File: src/rtl/bit_stream_serializer.sv
// Double-buffered parallel-to-serial front end: WIDTH-bit words in, MSB-first bits out.
// Define SER_PARITY_EN to append an even-parity bit after each word's LSB.
module bit_stream_serializer #(
    parameter int   WIDTH    = 8,
    parameter int   GAP      = 0,
    parameter logic IDLE_BIT = 1'b0
) (
    input  logic             clk,
    input  logic             reset,
    input  logic [WIDTH-1:0] in_data,
    input  logic             in_valid,
    output logic             in_ready,
    output logic             bit_out,
    output logic             bit_valid,
    output logic             word_done,
    output logic             busy,
    output logic [1:0]       fsm_state_o
);

`ifdef SER_PARITY_EN
    localparam int NBITS = WIDTH + 1;
`else
    localparam int NBITS = WIDTH;
`endif
    localparam int CW = $clog2(WIDTH + 1);
    localparam logic [CW-1:0] LAST_IDX = CW'(NBITS - 1);

    typedef enum logic [1:0] {
        S_IDLE  = 2'd0,
        S_SHIFT = 2'd1,
        S_GAP   = 2'd2
    } state_e;

    state_e           state_q, state_d;
    logic [WIDTH-1:0] hold_q, hold_d;
    logic             hold_full_q, hold_full_d;
    logic [WIDTH-1:0] shift_q, shift_d;
    logic [CW-1:0]    cnt_q, cnt_d;
    logic [3:0]       gap_q, gap_d;
    logic             bit_out_q, bit_out_d;
    logic             bit_valid_q, bit_valid_d;
    logic             word_done_q, word_done_d;
    logic             in_ready_q, in_ready_d;
    logic             busy_q, busy_d;
    logic             load;
    logic             take;

    // Handshake: a word transfers on any rising edge where in_valid=1 and in_ready=1;
    // in_ready is a register equal to "holding register empty", so it never depends on in_valid.
    assign take = in_valid & in_ready_q;

`ifdef SER_PARITY_EN
    logic par_q, par_d;
    assign par_d = load ? ^hold_q : par_q;

    always_ff @(posedge clk or posedge reset) begin
        if (reset) par_q <= 1'b0;
        else       par_q <= par_d;
    end
`endif

    always_comb begin
        state_d     = state_q;
        shift_d     = shift_q;
        cnt_d       = cnt_q;
        gap_d       = gap_q;
        bit_out_d   = IDLE_BIT;
        bit_valid_d = 1'b0;
        word_done_d = 1'b0;
        load        = 1'b0;

        case (state_q)
            S_IDLE: load = hold_full_q;
            S_SHIFT: begin
                // cnt_q is the index of the bit currently on bit_out
                if (cnt_q != LAST_IDX) begin
                    cnt_d       = cnt_q + 1'b1;
                    bit_valid_d = 1'b1;
                    bit_out_d   = shift_q[WIDTH-1];
                    shift_d     = {shift_q[WIDTH-2:0], 1'b0};
`ifdef SER_PARITY_EN
                    if (cnt_d == CW'(WIDTH)) bit_out_d = par_q;
`endif
                    word_done_d = (cnt_d == LAST_IDX);
                end else if (GAP == 0) begin
                    load = hold_full_q;
                    if (!hold_full_q) state_d = S_IDLE;
                end else begin
                    state_d = S_GAP;
                    gap_d   = '0;
                end
            end
            S_GAP: begin
                if (int'(gap_q) + 1 >= GAP) begin
                    load = hold_full_q;
                    if (!hold_full_q) state_d = S_IDLE;
                end else begin
                    gap_d = gap_q + 1'b1;
                end
            end
            default: state_d = S_IDLE;
        endcase

        // Reload puts the MSB on the wire at this edge, so the stream has no bubble.
        if (load) begin
            state_d     = S_SHIFT;
            cnt_d       = '0;
            bit_valid_d = 1'b1;
            bit_out_d   = hold_q[WIDTH-1];
            shift_d     = {hold_q[WIDTH-2:0], 1'b0};
        end

        hold_full_d = (hold_full_q & ~load) | take;
        hold_d      = take ? in_data : hold_q;
        in_ready_d  = ~hold_full_d;
        busy_d      = (state_d != S_IDLE) | hold_full_d;
    end

    always_ff @(posedge clk or posedge reset) begin
        if (reset) begin
            state_q     <= S_IDLE;
            hold_q      <= '0;
            hold_full_q <= 1'b0;
            shift_q     <= '0;
            cnt_q       <= '0;
            gap_q       <= '0;
            bit_out_q   <= IDLE_BIT;
            bit_valid_q <= 1'b0;
            word_done_q <= 1'b0;
            in_ready_q  <= 1'b1;
            busy_q      <= 1'b0;
        end else begin
            state_q     <= state_d;
            hold_q      <= hold_d;
            hold_full_q <= hold_full_d;
            shift_q     <= shift_d;
            cnt_q       <= cnt_d;
            gap_q       <= gap_d;
            bit_out_q   <= bit_out_d;
            bit_valid_q <= bit_valid_d;
            word_done_q <= word_done_d;
            in_ready_q  <= in_ready_d;
            busy_q      <= busy_d;
        end
    end

    assign in_ready    = in_ready_q;
    assign bit_out     = bit_out_q;
    assign bit_valid   = bit_valid_q;
    assign word_done   = word_done_q;
    assign busy        = busy_q;
    assign fsm_state_o = state_q;

endmodule

File: config.mk
export PLATFORM = ihp-sg13g2
export DESIGN_NAME = bit_stream_serializer
export DESIGN_NICKNAME = d
export VERILOG_FILES = /design/src/rtl/bit_stream_serializer.sv
export SDC_FILE = /design/constraint.sdc
export NUM_CORES = 1
export LEC_CHECK = 0
export ABC_AREA = 1
export BUFFER_PORTS_ARGS = -buffer_cell sg13g2_buf_2
export CORE_MARGIN = 20
export CORE_UTILIZATION = 40
export DETAILED_ROUTE_END_ITERATION = 10
export GPL_ROUTABILITY_DRIVEN = 0
export PLACE_DENSITY_LB_ADDON = 0.2
export SYNTH_ARGS = -nofsm -noshare
export SYNTH_HDL_FRONTEND = slang
export SYNTH_SLANG_ARGS = --single-unit
File: constraint.sdc
create_clock -name clk -period 1.9 [get_ports clk]
set_clock_uncertainty 0.1 [all_clocks]
set_input_delay 0.285 -clock clk [delete_from_list [all_inputs] [get_ports clk]]
set_output_delay 0.285 -clock clk [all_outputs]
set_load 0.005 [all_outputs]
### Word-level counts from Yosys, hierarchy flattened

Cells that the tools add are included.

| operators by class | value |
|---|---|
| add/sub/neg operators | 3 |
| $mul | 0 |
| divide/modulo/power cells | 0 |
| magnitude comparators | 1 |
| eq/ne operators | 4 |
| shifts and indexed selects | 0 |
| mux-type cells | 22 |
| bitwise logic cells | 7 |
| reduce and logical (&&, ||, !) cells | 6 |

Operators with widths:

| cell | number |
|---|---|
| 8-bit two-way mux | 3 |
| 4-bit two-way mux | 3 |
| 1-bit two-way mux | 10 |
| 4-bit by 1-bit adder with 4-bit output, second input constant | 2 |
| 2-bit two-way mux | 4 |
| 2-bit one-hot mux with 3 select lines | 1 |
| 2-bit nonzero test | 3 |
| 4-bit by 1-bit adder with 5-bit output, second input constant | 1 |
| 5-bit by 1-bit >= comparator with 1-bit output, second input constant | 1 |
| 4-bit by 3-bit == test with 1-bit output, second input constant | 1 |
| 4-bit by 3-bit inequality test with 1-bit output, second input constant | 1 |
| 2-bit AND reduction | 2 |
| 1-bit inverter | 3 |
| 1-bit one-hot mux with 3 select lines | 1 |
| 1-bit AND | 2 |
| 2-bit by 1-bit == test with 1-bit output, second input constant | 1 |
| 2-bit == test, second input constant | 1 |
| 2-bit logical NOT | 1 |
| 1-bit OR | 2 |

| word-level totals | value |
|---|---|
| flip-flop bits (word level) | 32 |
| bits in latches | 0 |
| memory bits (writable) | 0 |
| ROM bits | 0 |
| bits of input ports | 11 |
| output and inout bits | 7 |
| logic and storage cells | 54 |
| memories | 0 |

### Longest topological paths before layout

Gate-level depths: netlist (run 1).

| logic depth | value |
|---|---|
| depth in word-level cells | 8 |
| depth in mapped cells | 6 |
| depth with buffers taken out | 6 |

### Worst setup path after synthesis (run 1)

No wires, ideal clock.

| timing | value |
|---|---|
| path type | flip-flop to flip-flop |
| start | reg cnt_q[0] |
| end | reg cnt_q[1] |
| setup time | 0.127 ns |
| arrival | 0.699 ns |
| data required time | 1.673 ns |
| path slack | 0.973 ns |
| cell stages (with the launch flop) | 7 |
| path buffers | 0 |
| period minus slack after synthesis | 0.927 ns |
| path through | dfrbpq_1 -> nand3_1 -> nand2_2 -> nand2_2 -> nor2_2 -> nand2_1 -> o21ai_1 |

| between the ends | value |
|---|---|
| word-level cells in the longest chain between the ends | 5 |
| elaborated cells on any way between the ends | 10 |
| classes of those cells | add/sub: 1; eq/ne: 1; mux: 5; reduce/logical: 3 |

Ends and longest elaborated chain:

| element | line | text |
|---|---|---|
| start, declared | 38 | `logic [CW-1:0] cnt_q, cnt_d;` |
| start signal, assigned | 137 | `cnt_q <= cnt_d;` |
| 4-bit by 3-bit inequality test with 1-bit output | 76 | `if (cnt_q != LAST_IDX) begin` |
| 1-bit two-way mux | 76 |  |
| 1-bit one-hot mux with 3 select lines | 72 | `case (state_q)` |
| 2-bit nonzero test (no line) | - |  |
| 2-bit AND reduction (no line) | - |  |

Several ways; a longest one is shown, not always the timed one. The select of a mux whose other input is x is not followed.
A chain may end at the register's enable or synchronous reset.

### Final worst setup path (run 1)

| timing | value |
|---|---|
| start | reg state_q[0], in the netlist fsm_state_o[0] |
| end | reg cnt_q[3] |

| between the ends | value |
|---|---|
| word-level cells in the longest chain between the ends | 4 |
| elaborated cells on any way between the ends | 8 |
| classes of those cells | eq/ne: 2; mux: 2; reduce/logical: 4 |

Ends and longest elaborated chain:

| element | line | text |
|---|---|---|
| start, declared | 34 | `state_e state_q, state_d;` |
| start signal, assigned | 133 | `state_q <= state_d;` |
| 2-bit == test, or another cell as far along | 72 |  |
| 1-bit one-hot mux with 3 select lines | 72 |  |
| 2-bit nonzero test (no line) | - |  |
| 2-bit AND reduction (no line) | - |  |

Several ways; a longest one is shown, not always the timed one.

==> results of run 1 <==
[worst max path at each step]
stage                             startpoint                     to  slack, ns  cells past startpoint
finish              fsm_state_o[0]$_DFF_PP0_   cnt_q[3]$_DFFE_PP0P_       0.71                      6
global route        fsm_state_o[0]$_DFF_PP0_   cnt_q[2]$_DFFE_PP0P_       0.62                      6
CTS                 fsm_state_o[0]$_DFF_PP0_   cnt_q[3]$_DFFE_PP0P_       0.72                      6
detailed placement  fsm_state_o[0]$_DFF_PP0_   cnt_q[3]$_DFFE_PP0P_       0.75                      6
global placement                    in_valid  hold_q[6]$_DFFE_PP0P_       0.79                      4
floorplan                              reset      bit_out$_DFF_PP0_       0.88                      1
[per-stage QoR]
stage / worst slack [ns] / std cells / instance area [um2] / total power [mW]
after floorplan: 0.8779 / 98 / 1920 / 1.347
after global placement: 0.7924 / 116 / 2079 / 1.471
after detailed placement: 0.7487 / 116 / 2079 / 1.479
after CTS: 0.7229 / 124 / 2141 / 1.631
after global routing: 0.6164 / 124 / 2141 / 1.707
final: 0.7087 / 124 / 2141 / 1.618
[routing by layer]
| metal | vias to the layer above | track usage |
|---|---|---|
| Metal5 | - | 0 |
| Metal4 | 0 | 0 |
| Metal3 | 19 | 0.06782 |
| Metal2 | 323 | 0.08360 |
| Metal1 | 402 | - |
[logic make-up (layout without fill, tap and decap cells)]
logic type / Yosys count / count (layout) / synth area share
xor gates and xnor gates: 1 / 1 / 0.007561
AOI/OAI and AO/OA: 4 / 4 / 0.01890
DFF: 25 / 25 / 0.6380
other: 1 / 1 / 0.003781
buffers and inverters: 14 / 40 / 0.04631
and+or+nand+nor: 45 / 45 / 0.2098
muxes: 8 / 8 / 0.07561
[cell usage after synthesis, types with 2 or more instances]
cell	n
buf_1	6
dfrbpq_1	25
inv_1	7
mux2_1	8
nand2_1	14
nand2_2	2
nand3_1	9
nand4_1	12
nor2_1	4
nor2b_1	2
o21ai_1	3
[power groups by stage]
stage          registers, mW  clock network (mW)  logic [mW]
4_1_cts                 1.10               0.165       0.369
6_report                1.10               0.159       0.362
5_1_grt                 1.11               0.188       0.406
3_5_place_dp            1.11                   0       0.366
2_1_floorplan           1.07                   0       0.273
3_3_place_gp            1.11                   0       0.360
[cell usage in the layout (no fill, tap or decap), drive strengths merged]
master,count
buf,29
dfrbpq,25
nand2,16
nand4,12
inv,11
nand3,9
mux2,8
nor2,5
o21ai,3
nor2b,2
nor3,1
a21oi,1
xnor2,1
tielo,1
[final cells by class]
type                            instances  share of cell area
Clock buffer                            5             0.02119
Clock inverter                          3            0.007627
Inverter                                8             0.02119
Multi-Input combinational cell         58              0.2797
Sequential cell                        25              0.5720
Tie cell                                1            0.003390
Timing Repair Buffer                   24             0.09492
==> results_dict.tcl, run 1 <==
set metrics [dict create \
    seqPwrFrac 0.678 \
    synth.avg_cell_area_um2 19.59 \
    grt_max_degree 9 \
    drc_errors 0 \
    r2r_start "fsm_state_o[0]$_DFF_PP0_" \
    core_area_mm2 0.004411 \
    ir_drop_v 0.004309 \
    hold_violations 0 \
    routedWlPerCell_um 23.68 \
    internal_power_mw 1.237 \
    die_h_um 109.3 \
    synth_ff_type "dfrbpq_1" \
    clk_path_buf_depth 2 \
    crit_fanout 8 \
    crit_chain "nand2_1 -> nand2_2 -> buf_1 -> nor2_2 -> nor2b_1 -> nor2_1" \
    cp_data_required_time_ns 1.89 \
    cts_buffers 5 \
    cts_setup_buffers 0 \
    switching_share 0.2356 \
    netlist_instances 98 \
    min_path_cells 2 \
    largest_reg_flops 8 \
    io_buffers 16 \
    rows 17 \
    die_w_um 109.3 \
    rsz0062_at_grt "no" \
    worst_setup_path_start_kind "register" \
    nWellTaps 0 \
    grt_pass1_vias 765 \
    cts_tree "built" \
    yosys_register_bits 25 \
    hold_buffers 0 \
    multiInputGateArea_um2 598.8 \
    grtUsageTotal 0.03749 \
    wl_metal4_um 43 \
    slowest_stage "dfrbpq_1" \
    yosysTopAreaCellShare 0.6380 \
    dp_hpwl_um 2342 \
    crit_arrival_ns 1.18 \
    drt-pass1-iter-count 4 \
    setup-violations-final 0 \
    worstMarginPinSlew_ns 0.2297 \
    htreeDepth 2 \
    p_sw_mw 0.3812 \
    yosysTopAreaCell "dfrbpq_1" \
    top_register "hold_q" \
    powerDensity_mw_per_mm2 755.7 \
    rr_endpoint "cnt_q[3]$_DFFE_PP0P_" \
    syn_area_mm2 0.001920 \
    worstSetupPathType "register to register" \
    grt_pass1_wl_um 4636 \
    top_layer_used "Metal4" \
    worstHoldStart "in_data[5]" \
    synth_warnings 1 \
    period_needed_ns 1.191 \
    ctsResizeCount 0 \
    crit_family "simple AND/OR/NAND/NOR gates" \
    n_antenna_cell 0 \
    ys_seq_area_frac 0.6380 \
    start_util 0.4352 \
    drive_above_1_share 0.2016 \
    area_growth_pct 11.53 \
    metal3_length_um 1433 \
    cap_viol_max_count 0 \
    die_area_mm2 0.01194 \
    drv_fanout 0 \
    grt_overflow 0 \
    routed_wl_um 2936 \
    syn_nets 109 \
    antenna_found_initial 0 \
    vias 744 \
    slew_viol_final 0 \
    holdWs_ns 0.1718 \
    fin_util 0.4854 \
    nFillCells 270 \
    ys_top_cells_by_area "dfrbpq_1, mux2_1, nand4_1" \
    critPathCaptureType "register" \
    reg_top3 "hold_q x8, shift_q x7, cnt_q x4" \
    status "finished, final reports clean" \
    dr.first_iter.drc_count 24 \
    critPathMaxStageDelay_ns 0.25 \
    clock_power_share 0.098 \
    pwr-share-comb 0.224 \
    ctsRootBufferMaster "buf_2" \
    ys_types 17 \
    fin_nets 134 \
    leakagePower_nw 149.4 \
    worst-path-buf-inv 1 \
    clk_pin_slew_ns 0.07 \
    ios 18 \
    relSlewSlack 0.9084 \
    clkSinkCount 25 \
    setup-tns-final_ns 0 \
    period_share 0.6270 \
    ant_nets 0 \
    regToRegSetupSlack_ns 0.71 \
    min_to "hold_q[5]$_DFFE_PP0P_" \
    ff2ff_path_depth 6 \
    clock_latency_ns 0.20 \
    wl_metal2_um 1459 \
    viasPerCell 6.000 \
    max_freq_mhz 839.4 \
    holdCritPathClass "input port to register" \
    regArea_mm2 0.001225 \
]
Power figures use the tool's default switching activity.
==> inputs of run 2 (changes only) <==
==> constraint.sdc (replaced) <==
create_clock -name clk -period 1 [get_ports clk]
set_clock_uncertainty 0.1 [all_clocks]
set_input_delay 0.15 -clock clk [delete_from_list [all_inputs] [get_ports clk]]
set_output_delay 0.15 -clock clk [all_outputs]
set_load 0.005 [all_outputs]
==> results_dict.tcl, run 2 (synthesis results as in run 1) <==
set metrics [dict create \
    status "finished, final reports clean" \
    n_antenna_cell 0 \
    cts_tree "built" \
    slew_viol_final 0 \
    routed_wl_um 3224 \
    drc_errors 0 \
    period_needed_ns 0.9513 \
    ir_drop_v 0.009012 \
    routedWlPerCell_um 22.87 \
    antenna_found_initial 0 \
    start_util 0.4352 \
    grt_max_degree 9 \
    grt_pass1_vias 835 \
    clock_power_share 0.096 \
    cap_viol_max_count 0 \
    die_w_um 109.3 \
    hold_violations 0 \
    max_freq_mhz 1051 \
    setup-violations-final 0 \
    internal_power_mw 2.474 \
    area_growth_pct 20.23 \
    ant_nets 0 \
    crit_arrival_ns 0.94 \
    die_area_mm2 0.01194 \
    final_cell_mix "buf_2, dfrbpq_1, buf_1" \
    cts_buffers 5 \
    drt-pass1-iter-count 4 \
    ctsRootBufferMaster "buf_2" \
    grtUsageTotal 0.04049 \
    switching_share 0.2421 \
    grtUsagemetal4 0 \
    final_common_cell "buf_2" \
    nFillCells 260 \
    rows 17 \
    busiest_layer "Metal2" \
    drive_above_1_share 0.2553 \
    critPathCaptureType "register" \
    worstMarginPinSlew_ns 0.2163 \
    period_share 0.9513 \
    clock_latency_ns 0.21 \
    grt_pass1_wl_um 5212 \
    largest_reg_flops 8 \
    io_buffers 16 \
    worstSetupPathType "register to register" \
    clkSinkCount 25 \
    holdWs_ns 0.02933 \
    viasPerCell 5.638 \
    instances_no_fill 141 \
    seqPwrFrac 0.621 \
    setup-tns-final_ns 0 \
    dp_hpwl_um 2480 \
    drv_fanout 0 \
    grtUsagemetal2 0.09880 \
    hold_buffers 0 \
    leakagePower_nw 140.8 \
    dpl_worst_slack_ns 0.05472 \
    core_area_mm2 0.004411 \
    cp_data_required_time_ns 0.99 \
    powerDensity_mw_per_mm2 1414 \
    ios 18 \
    use_metal3 0.06692 \
    clk_path_buf_depth 2 \
    relSlewSlack 0.9137 \
    die_h_um 109.3 \
    p_sw_mw 0.7902 \
    top_register "hold_q" \
    nWellTaps 0 \
    worst_setup_path_start_kind "register" \
    fin_ws_ns 0.04873 \
    fin_nets 151 \
    dr.first_iter.drc_count 34 \
    htreeDepth 2 \
    clk_pin_slew_ns 0.07 \
    grt_overflow 0 \
    vias 795 \
    crit_fanout 6 \
    placedCellCount 127 \
    holdCritPathClass "input port to register" \
    reg_top3 "hold_q x8, shift_q x7, cnt_q x4" \
    pwr-share-comb 0.283 \
]
## run 2: stage by stage
step	cell area (um2)	power, mW	util
after detailed placement	2188	2.897	0.4961
after CTS	2250	3.199	0.5101
after global placement	2188	2.865	0.4961
after global routing	2308	3.448	0.5232
after floorplan	1920	2.558	-
final	2308	3.264	0.5232
## run 2: routing by layer
layer | wire (um) | vias to the layer above
Metal4 | 31 | 0
Metal5 | 0 | -
Metal3 | 1501 | 7
Metal1 | - | 434
Metal2 | 1691 | 354
## run 2: critical path, stage by stage, from the launching register on
cell	delay [ns]
dfrbpq_1	0.21
nand2_1	0.06
buf_2	0.11
buf_1	0.12
nand4_1	0.16
nand3_1	0.07
## run 2: area by class of cell
cell class	count	area, um2	share of cell area
Timing Repair Buffer	41	361.1	0.1564
Clock buffer	5	45.36	0.01965
Inverter	8	45.36	0.01965
Multi-Input combinational cell	58	606.0	0.2626
Clock inverter	3	16.33	0.007075
Sequential cell	25	1227	0.5314
Tie cell	1	7.258	0.003145
## run 2: power groups by stage
stage                     logic [mW]  registers [mW]  clock network, mW
final                          0.923            2.03              0.315
after detailed placement       0.836            2.06                  0
after floorplan                0.519            2.04                  0
after CTS                      0.841            2.03              0.327
after global placement         0.814            2.05                  0
after global routing            1.03            2.05              0.368
## run 2: worst paths after layout
path | startpoint | slack (ns) | cells past startpoint | to
max | fsm_state_o[0]$_DFF_PP0_ | 0.05 | 5 | shift_q[6]$_DFFE_PP0P_
min | in_data[7] | 0.03 | 2 | hold_q[7]$_DFFE_PP0P_
max reg2reg | fsm_state_o[0]$_DFF_PP0_ | 0.05 | 5 | shift_q[6]$_DFFE_PP0P_
min reg2reg | hold_q[0]$_DFFE_PP0P_ | 0.20 | 2 | shift_q[1]$_DFFE_PP0P_
max in group asynchronous | reset | 0.37 | 3 | shift_q[7]$_DFFE_PP0P_
min in group asynchronous | reset | 0.13 | 2 | cnt_q[3]$_DFFE_PP0P_
## run 2: what timing repair did
item	in CTS	in global routing
hold endpoints to repair	0	0
gates resized for setup	0	6
setup buffers	0	6
endpoints found under the setup margin	0	10
==> inputs of run 3 (changes only) <==
--- a/config.mk
+++ b/config.mk
@@ -6,7 +6,7 @@
 export NUM_CORES = 1
 export LEC_CHECK = 0
 export ABC_AREA = 1
-export BUFFER_PORTS_ARGS = -buffer_cell sg13g2_buf_2
+export BUFFER_PORTS_ARGS = -buffer_cell sg13g2_buf_4
 export CORE_MARGIN = 20
 export CORE_UTILIZATION = 40
 export DETAILED_ROUTE_END_ITERATION = 10
==> results_dict.tcl, run 3 (synthesis results as in run 1) <==
set metrics [dict create \
    status "finished, final reports clean" \
    placed_cell_area_mm2 0.002279 \
    setup-tns-final_ns 0 \
    regToRegSetupSlack_ns 0.07 \
    max_freq_mhz 1072 \
    clock_power_share 0.094 \
    fin_ws_ns 0.06737 \
    seqPwrFrac 0.614 \
    grtUsageTotal 0.03998 \
    drt-pass1-iter-count 4 \
    nWellTaps 0 \
    p_sw_mw 0.7758 \
    period_share 0.9326 \
    critPathCaptureType "register" \
    setup-violations-final 0 \
    final_common_cell "dfrbpq_1" \
    largest_reg_flops 8 \
    grt_pass1_wl_um 5090 \
    worstSetupPathType "register to register" \
    final_cell_mix "dfrbpq_1, buf_4, nand2_1, nand4_1" \
    core_area_mm2 0.004411 \
    cap_viol_max_count 0 \
    cts_buffers 5 \
    htreeDepth 2 \
    ant_nets 0 \
    dp_hpwl_um 2394 \
    clk_pin_slew_ns 0.08 \
    cts_tree "built" \
    n_antenna_cell 0 \
    period_needed_ns 0.9326 \
    power_mw 3.320 \
    hold_violations 0 \
    die_w_um 109.3 \
    placedCellCount 122 \
    reg_top3 "hold_q x8, shift_q x7, cnt_q x4" \
    holdCritPathClass "input port to register" \
    grt_max_degree 9 \
    die_h_um 109.3 \
    relSlewSlack 0.9099 \
    crit_fanout 5 \
    internal_power_mw 2.544 \
    viasPerCell 5.782 \
    switching_share 0.2337 \
    vias 769 \
    rsz0062_at_grt "yes" \
    crit_arrival_ns 0.91 \
    grt_overflow 0 \
    worstMarginPinSlew_ns 0.2260 \
    worst_setup_path_start_kind "register" \
    routed_wl_um 3079 \
    routedWlPerCell_um 23.15 \
    grt_pass1_vias 824 \
    ctsRootBufferMaster "buf_2" \
    dpl_worst_slack_ns 0.08793 \
    powerDensity_mw_per_mm2 1384 \
    area_growth_pct 24.95 \
    antenna_found_initial 0 \
    cp_data_required_time_ns 0.98 \
    clock_latency_ns 0.20 \
    holdWs_ns 0.02859 \
    drv_fanout 0 \
    instances_no_fill 133 \
    fin_util 0.5438 \
    die_area_mm2 0.01194 \
    leakagePower_nw 139.3 \
    ios 18 \
    top_register "hold_q" \
    ir_drop_v 0.01319 \
    drc_errors 0 \
    drive_above_1_share 0.3158 \
    start_util 0.4352 \
    slew_viol_final 0 \
    io_buffers 16 \
    clk_path_buf_depth 2 \
    fin_nets 143 \
    pwr-share-comb 0.292 \
    clkSinkCount 25 \
    dr.first_iter.drc_count 40 \
    finish.instance_area_mm2 0.002399 \
    rows 17 \
]
-- run 3: changes by cell type in the layout (fill, tap and decap cells not counted), sizes merged --
cell / previous run / this run
buf: 46 / 38
-- run 3: final timing paths --
path / startpoint / endpoint / cells after the start
worst max-delay path: cnt_q[1]$_DFFE_PP0P_ / cnt_q[1]$_DFFE_PP0P_ / 6
worst min-delay path: in_data[7] / hold_q[7]$_DFFE_PP0P_ / 2
worst max register to register: cnt_q[1]$_DFFE_PP0P_ / cnt_q[1]$_DFFE_PP0P_ / 6
worst min register to register: shift_q[1]$_DFFE_PP0P_ / shift_q[1]$_DFFE_PP0P_ / 2
max in group asynchronous: reset / shift_q[1]$_DFFE_PP0P_ / 3
min in group asynchronous: reset / hold_q[0]$_DFFE_PP0P_ / 2
-- run 3: timing repair --
action | in CTS | in global routing
hold buffers | 0 | 0
endpoints found under the setup margin | 0 | 12
setup buffers | 0 | 3
resized for setup | 0 | 11
hold endpoints to repair | 0 | 0
-- run 3: layout make-up --
class                      count  area [um2]
sequential                    25        1228
tie                            1       7.258
clock inverter                 3       16.33
clock buffer                   5       45.36
timing repair buffer          33       437.3
fill                         247        2012
multi-input combinational     58       616.9
inverter                       8       47.17
-- run 3: power groups by stage --
stage | clock network, mW | registers, mW | logic [mW]
after detailed placement | 0 | 2.07 | 0.913
final | 0.312 | 2.04 | 0.968
after CTS | 0.320 | 2.04 | 0.918
after global routing | 0.355 | 2.07 | 1.08
after floorplan | 0 | 2.04 | 0.519
after global placement | 0 | 2.06 | 0.895
-- run 3: critical path: stages (launching register included) --
cell and delay, ns:
dfrbpq_2 0.21, nand3_1 0.10, nand2_2 0.05, nand2_2 0.08, nor2_2 0.15, nand2_1 0.08, o21ai_1 0.05
-- run 3: per-layer routing --
metal | GRT usage | vias to the layer above | routed length (um)
Metal3 | 0.06811 | 8 | 1381
Metal2 | 0.09480 | 340 | 1683
Metal1 | - | 421 | -
Metal5 | 0 | - | 0
Metal4 | 0 | 0 | 15
